<file path="config.mk">
export PLATFORM = asap7
export DESIGN_NAME = windowed_register_file
export DESIGN_NICKNAME = d
export VERILOG_FILES = /design/src/rtl/windowed_register_file.sv
export SDC_FILE = /design/constraint.sdc
export NUM_CORES = 2
export LEC_CHECK = 0
export BUFFER_PORTS_ARGS = -buffer_cell BUFx2_ASAP7_75t_R
export CORE_MARGIN = 1
export CORE_UTILIZATION = 55
export CORNER = WC
export DETAILED_ROUTE_END_ITERATION = 8
export PLACE_DENSITY = 0.76
export SKIP_CTS_REPAIR_TIMING = 1
export SYNTH_ARGS = -nofsm -noshare
export SYNTH_HDL_FRONTEND = slang
export SYNTH_SLANG_ARGS = --single-unit
</file>
<file path="constraint.sdc">
# times in ps, capacitances in fF
create_clock -name clk -period 748 [get_ports clk]
set_clock_uncertainty 10 [all_clocks]
set_input_delay 149.6 -clock clk [delete_from_list [all_inputs] [get_ports clk]]
set_output_delay 149.6 -clock clk [all_outputs]
set_load 0.5 [all_outputs]
</file>
<file path="src/rtl/windowed_register_file.sv">
// windowed_register_file: 2R/1W physical register file with write-first forwarding
// and a post-reset zero-fill sequencer, so the array itself carries no reset.
`default_nettype none

module windowed_register_file #(
    parameter int DATA_WIDTH = 16,
    parameter int ADDR_WIDTH = 7
) (
    input  logic                  clk,
    input  logic                  reset,
    input  logic [ADDR_WIDTH-1:0] r_addr_a,
    input  logic [ADDR_WIDTH-1:0] r_addr_b,
    input  logic [ADDR_WIDTH-1:0] w_addr,
    input  logic                  w_en,
    input  logic [DATA_WIDTH-1:0] w_data,
    output logic [DATA_WIDTH-1:0] r_data_a,
    output logic [DATA_WIDTH-1:0] r_data_b,
    output logic                  init_busy
);

    localparam int DEPTH = 2 ** ADDR_WIDTH;

    typedef enum logic [0:0] {
        INIT  = 1'b0,
        READY = 1'b1
    } state_t;

    state_t                  state_q, state_d;
    logic [ADDR_WIDTH-1:0]   cnt_q, cnt_d;
    logic [DATA_WIDTH-1:0]   r_data_a_q, r_data_a_d;
    logic [DATA_WIDTH-1:0]   r_data_b_q, r_data_b_d;

    logic [DATA_WIDTH-1:0]   mem_q [DEPTH];
    logic                    mem_we;
    logic [ADDR_WIDTH-1:0]   mem_wa;
    logic [DATA_WIDTH-1:0]   mem_wd;

    always_comb begin
        state_d    = state_q;
        cnt_d      = cnt_q;
        r_data_a_d = '0;
        r_data_b_d = '0;
        mem_we     = 1'b0;
        mem_wa     = cnt_q;
        mem_wd     = '0;
        case (state_q)
            INIT: begin
                // Counter wraps to 0 on the terminal edge but the state leaves INIT,
                // so no second fill can start.
                mem_we = 1'b1;
                cnt_d  = cnt_q + 1'b1;
                if (&cnt_q) begin
                    state_d = READY;
                end
            end
            READY: begin
                mem_we     = w_en;
                mem_wa     = w_addr;
                mem_wd     = w_data;
                r_data_a_d = (w_en && (w_addr == r_addr_a)) ? w_data : mem_q[r_addr_a];
                r_data_b_d = (w_en && (w_addr == r_addr_b)) ? w_data : mem_q[r_addr_b];
            end
            default: begin
                state_d = INIT;
                cnt_d   = '0;
            end
        endcase
    end

    always_ff @(posedge clk) begin
        if (reset) begin
            state_q    <= INIT;
            cnt_q      <= '0;
            r_data_a_q <= '0;
            r_data_b_q <= '0;
        end else begin
            state_q    <= state_d;
            cnt_q      <= cnt_d;
            r_data_a_q <= r_data_a_d;
            r_data_b_q <= r_data_b_d;
        end
    end

    // Storage has no reset; the fill sequence clears it after every reset.
    always_ff @(posedge clk) begin
        if (!reset && mem_we) begin
            mem_q[mem_wa] <= mem_wd;
        end
    end

    assign r_data_a  = r_data_a_q;
    assign r_data_b  = r_data_b_q;
    assign init_busy = (state_q == INIT);

endmodule

`default_nettype wire

</file>
# Word level (Yosys, flattened, before mapping)
# Memories as Yosys holds them, arrays and structs flattened. A register that Yosys moved wholly into a read port is not among the register bits.
# Cells that the tools add are included.
[totals] regBits=8 latchBits=0 ramBits=2048 mem_bits_ro=0 inputBits=40 output_inout_bits=33 wordCells=16 mem_count=1
[op_classes] add_sub_neg=1 mul=0 n_div=0 order_cmp=0 n_eq_ne=0 shift=0 muxes=7 n_bitwise=1 n_reduce_logical=4
[memory_table] memory="mem_q" words=128 word_bits=16 rd=2 rd_clocked_by_memory_dff=2 wr=1 line="33" text="logic [DATA_WIDTH-1:0] mem_q [DEPTH];"
[op_table] cell="$mux 16" n=1
[op_table] cell="$add 7x1->7 const B" n=1
[op_table] cell="$mux 7" n=1
[op_table] cell="$reduce_and 7->1" n=1
[op_table] cell="$mux 1" n=4
[op_table] cell="$pmux 1 s2" n=1
[op_table] cell="$reduce_or 2->1" n=1
[op_table] cell="$logic_and 1x1->1" n=1
[op_table] cell="$logic_not 1->1" n=1
[op_table] cell="$not 1->1" n=1

# Depth between registers and ports, before layout
[logic_depth] word_depth=5 mapped_depth=13 mapped_depth_nobuf=8

# Worst setup path before layout
# No wires, ideal clock.
[synth_timing] path_type="input -> register" start="input port r_addr_b[0]" end="register r_data_b_q[12], in the netlist r_data_b[12], read port of mem_q" setup_time_ps=8.5 arrival_ps=616.9 t_required_ps=729.5 setup_slack_ps=112.6 path_stages=11 n_path_buf=5 cell_sequence="BUFx6f -> BUFx6f -> BUFx3 -> BUFx2 -> OA211x2 -> OA33x2 -> AO32x1 -> OA21x2 -> OR3x1 -> OA211x2 -> BUFx2"
[synth_rtl] element="start: declaration" line="12" text="input logic [ADDR_WIDTH-1:0] r_addr_b,"
[synth_rtl] element="end: declaration" line="31" text="logic [DATA_WIDTH-1:0] r_data_b_q, r_data_b_d;"

# Final worst setup path
[layout_timing] start="register state_q" end="memory mem_q[2][15]"
[layout_between] elab_chain_len=5 word_cells_on_any_way=7 classes_between="mux: 5; bitwise: 1; reduce/logical: 1"
[layout_lines] element="start: declaration" line="28" text="state_t state_q, state_d;"
[layout_lines] element="start signal: assignment" line="77" text="state_q <= state_d;"
[layout_lines] element="$not 1->1 (no source line)"
[layout_lines] element="$pmux 1 s2" line="46" text="case (state_q)"
[layout_lines] element="$logic_and 1x1->1" line="86" text="if (!reset && mem_we) begin"
[layout_lines] element="$mux 1" line="86"
[layout_lines] element="$mux 1 (implied by the code)" line="87" text="mem_q[mem_wa] <= mem_wd;"
[layout_lines] element="end: declaration" line="33"
# Several ways; a longest one is shown, not always the timed one.

==> flow_metrics.tcl <==
set metrics [dict create \
    r2r_cells 9 \
    seq_area_frac_synth_pct 35.3 \
    grt_remaining_overflow 0 \
    setup_viol 0 \
    io_pins 73 \
    grt.total_usage_pct 18.2 \
    cts_tree "built" \
    powerDensity_nw_per_um2 3410 \
    antenna_left 0 \
    firstDrtPassIters 7 \
    synthCells 14500 \
    yosys_warnings 1 \
    synth-async-reset-ratio_pct 0 \
    numCtsBuffers 121 \
    outcome "finished clean" \
    syn_avg_cell_area_um2 0.118 \
    clkTransAtPathRegs_ps 26 \
    hold_path.class "in -> reg" \
    cp_max_fo 18 \
    hold_ws_ps 18.1 \
    cp.arrival_ps 841 \
    seq_area_um2 609 \
    die-area_um2 3360 \
    wire_per_inst_um 3.58 \
    r2r_start "state_q$_SDFF_PP0_" \
    rows 207 \
    synthFlopType "DFFHQNx1" \
    antenna_cells 0 \
    synth_comb_area_leader "compound AO/OA/AOI/OAI gates" \
    drive_gt1_share_pct 27.6 \
    area_growth_pct 4.47 \
    r2r-end "mem_q[2][15]$_DFFE_PP_" \
    route.vias.total 137000 \
    synth_compound_area_share_pct 30.1 \
    grt_pass1_wl_um 73900 \
    multi_input_area_um2 956 \
    power.total_mw 6.14 \
    synth_seq_cells 2088 \
    power_leakage_nw 22400 \
    crit_type "reg -> reg" \
    fp.dieH_um 58.0 \
    nFillCells 16100 \
    synth-simple-area-share_pct 25.3 \
    drt_iter0_drc 4679 \
    synthesis.nets 14600 \
    fin_crit_sh_pct 92.0 \
    grt_max_degree 61 \
    synthAdderAreaFrac_pct 0 \
    start_util_pct 55.1 \
    remaining_drc_errors 0 \
    layout_common_cells "AO21x1 (2476), NOR2x1 (2187), DFFHQNx1 (2088)" \
    cp-end-kind "register" \
    r2r_setup_slack_ps 60 \
    die_w_um 58.0 \
    htreeDepth 3 \
    first_global_vias 113000 \
    fmax_mhz 1450 \
    crit_required_ps 901 \
    hold_path_end "r_data_a[6]$_SDFF_PP0_" \
    utilization_pct 57.6 \
    core_um2 3130 \
    hold_path_depth 2 \
    vias_per_cell 9.21 \
    cap_violations 0 \
    nets 14200 \
    gp_congestion 0.666 \
    cts.path.max_buffers 4 \
    min_period_ps 688 \
    root_buffer "BUFx16f" \
    cp-start-kind "register" \
    hold_viol_final 0 \
    rsz0062_at_grt "no" \
    peakVddDrop_mv 2.77 \
    slew_violations 0 \
    clk_latency_ps 180 \
    hp-start "w_data[6]" \
    netlist_area_um2 1720 \
    layout_commonest_cell "AO21x1" \
    port_buffers 72 \
    synthXorXnorAreaFrac_pct 0.121 \
    dp_hpwl_um 37100 \
    finalWirelength_um 53400 \
    slew_headroom_pct 9.90 \
    synth_cell_types 40 \
    worstMarginPinSlew_ps 288 \
    cts.sinks 2088 \
]
==> flip-flops by register name (all words and copies together) (netlist names) <==
| signal | flops |
|---|---|
| mem_q | 2048 |
| r_data_a | 16 |
| r_data_b | 16 |
| cnt_q | 7 |
| state_q | 1 |
==> cell families (layout without fill, tap and decap cells) <==
kind of cell    after synthesis  in the layout
buf+inv                    2529           2253
compound gates             4999           4999
xor+xnor                     13             13
simple gates               4918           4918
flops                      2088           2088
==> per-stage QoR <==
stage | setup TNS (ps) | worst slack [ps] | instance area (um2) | instances
global route | 0 | 58.5 | 1800 | 14900
finish | 0 | 59.8 | 1800 | 14900
detailed placement | -34.2 | -8.67 | 1730 | 14700
CTS | 0 | 85.7 | 1800 | 14900
global placement | -24.2 | -7.78 | 1730 | 14700
floorplan | 0 | 113 | 1720 | 14500
==> how the worst max path moves through the flow <==
stage	startpoint	cells after the start	end
2_1_floorplan	r_addr_b[0]	11	r_data_b[12]$_SDFF_PP0_
3_3_place_gp	r_addr_a[0]	12	r_data_a[4]$_SDFF_PP0_
3_5_place_dp	r_addr_a[0]	12	r_data_a[4]$_SDFF_PP0_
4_1_cts	state_q$_SDFF_PP0_	9	mem_q[37][10]$_DFFE_PP_
5_1_grt	state_q$_SDFF_PP0_	9	mem_q[7][10]$_DFFE_PP_
6_report	state_q$_SDFF_PP0_	9	mem_q[2][15]$_DFFE_PP_
==> critical path: stages, from the launching register on <==
cell and delay, ps:
DFFHQNx1 86, INVx2 71, NOR2x1 51, AO21x1 48, NOR2x1 55, AND3x1 115
AND2x2 99, BUFx3 65, NOR2x1 22, AO21x1 35
==> Yosys cell counts, types with 120 or more instances <==
library cell  number  share of area (%)
NAND2x1         1838                9.3
OR4x1            254                1.5
AND2x2           292                1.5
DFFHQNx1        2088                 35
OA33x2           120                1.0
BUFx3            195               0.99
INVx1           1054                2.7
OA211x2         1759                 12
BUFx2           1245                5.3
OA21x2           369                2.2
OR2x2            125               0.63
NOR2x1          2187                 11
AO21x1          2476                 13
==> cell type report <==
class	count	area share, %
multi-input cells	9930	53.1
flip-flops and latches	2088	33.8
repair buffers	970	5.48
clock buffers	193	3.80
inverters	1060	2.60
well taps	623	1.01
clock inverters	30	0.192
==> power breakdown <==
group	total [mW]	switching [mW]	leakage, nW	internal [mW]
Clock	2.61	0.983	1570	1.63
Sequential	2.74	0.0501	6900	2.69
Combinational	0.780	0.402	14000	0.364
==> per-layer routing <==
metal | vias up | track usage (%) | wire length (um)
M7 | - | 0.137 | 48
M6 | 8 | 0.210 | 192
M5 | 131 | 4.30 | 2130
M4 | 1374 | 8.35 | 10600
M3 | 12900 | 35.6 | 24300
M2 | 73900 | 40.8 | 16100
M1 | 48800 | - | -
No activity file was read; power rests on OpenSTA's default activity.
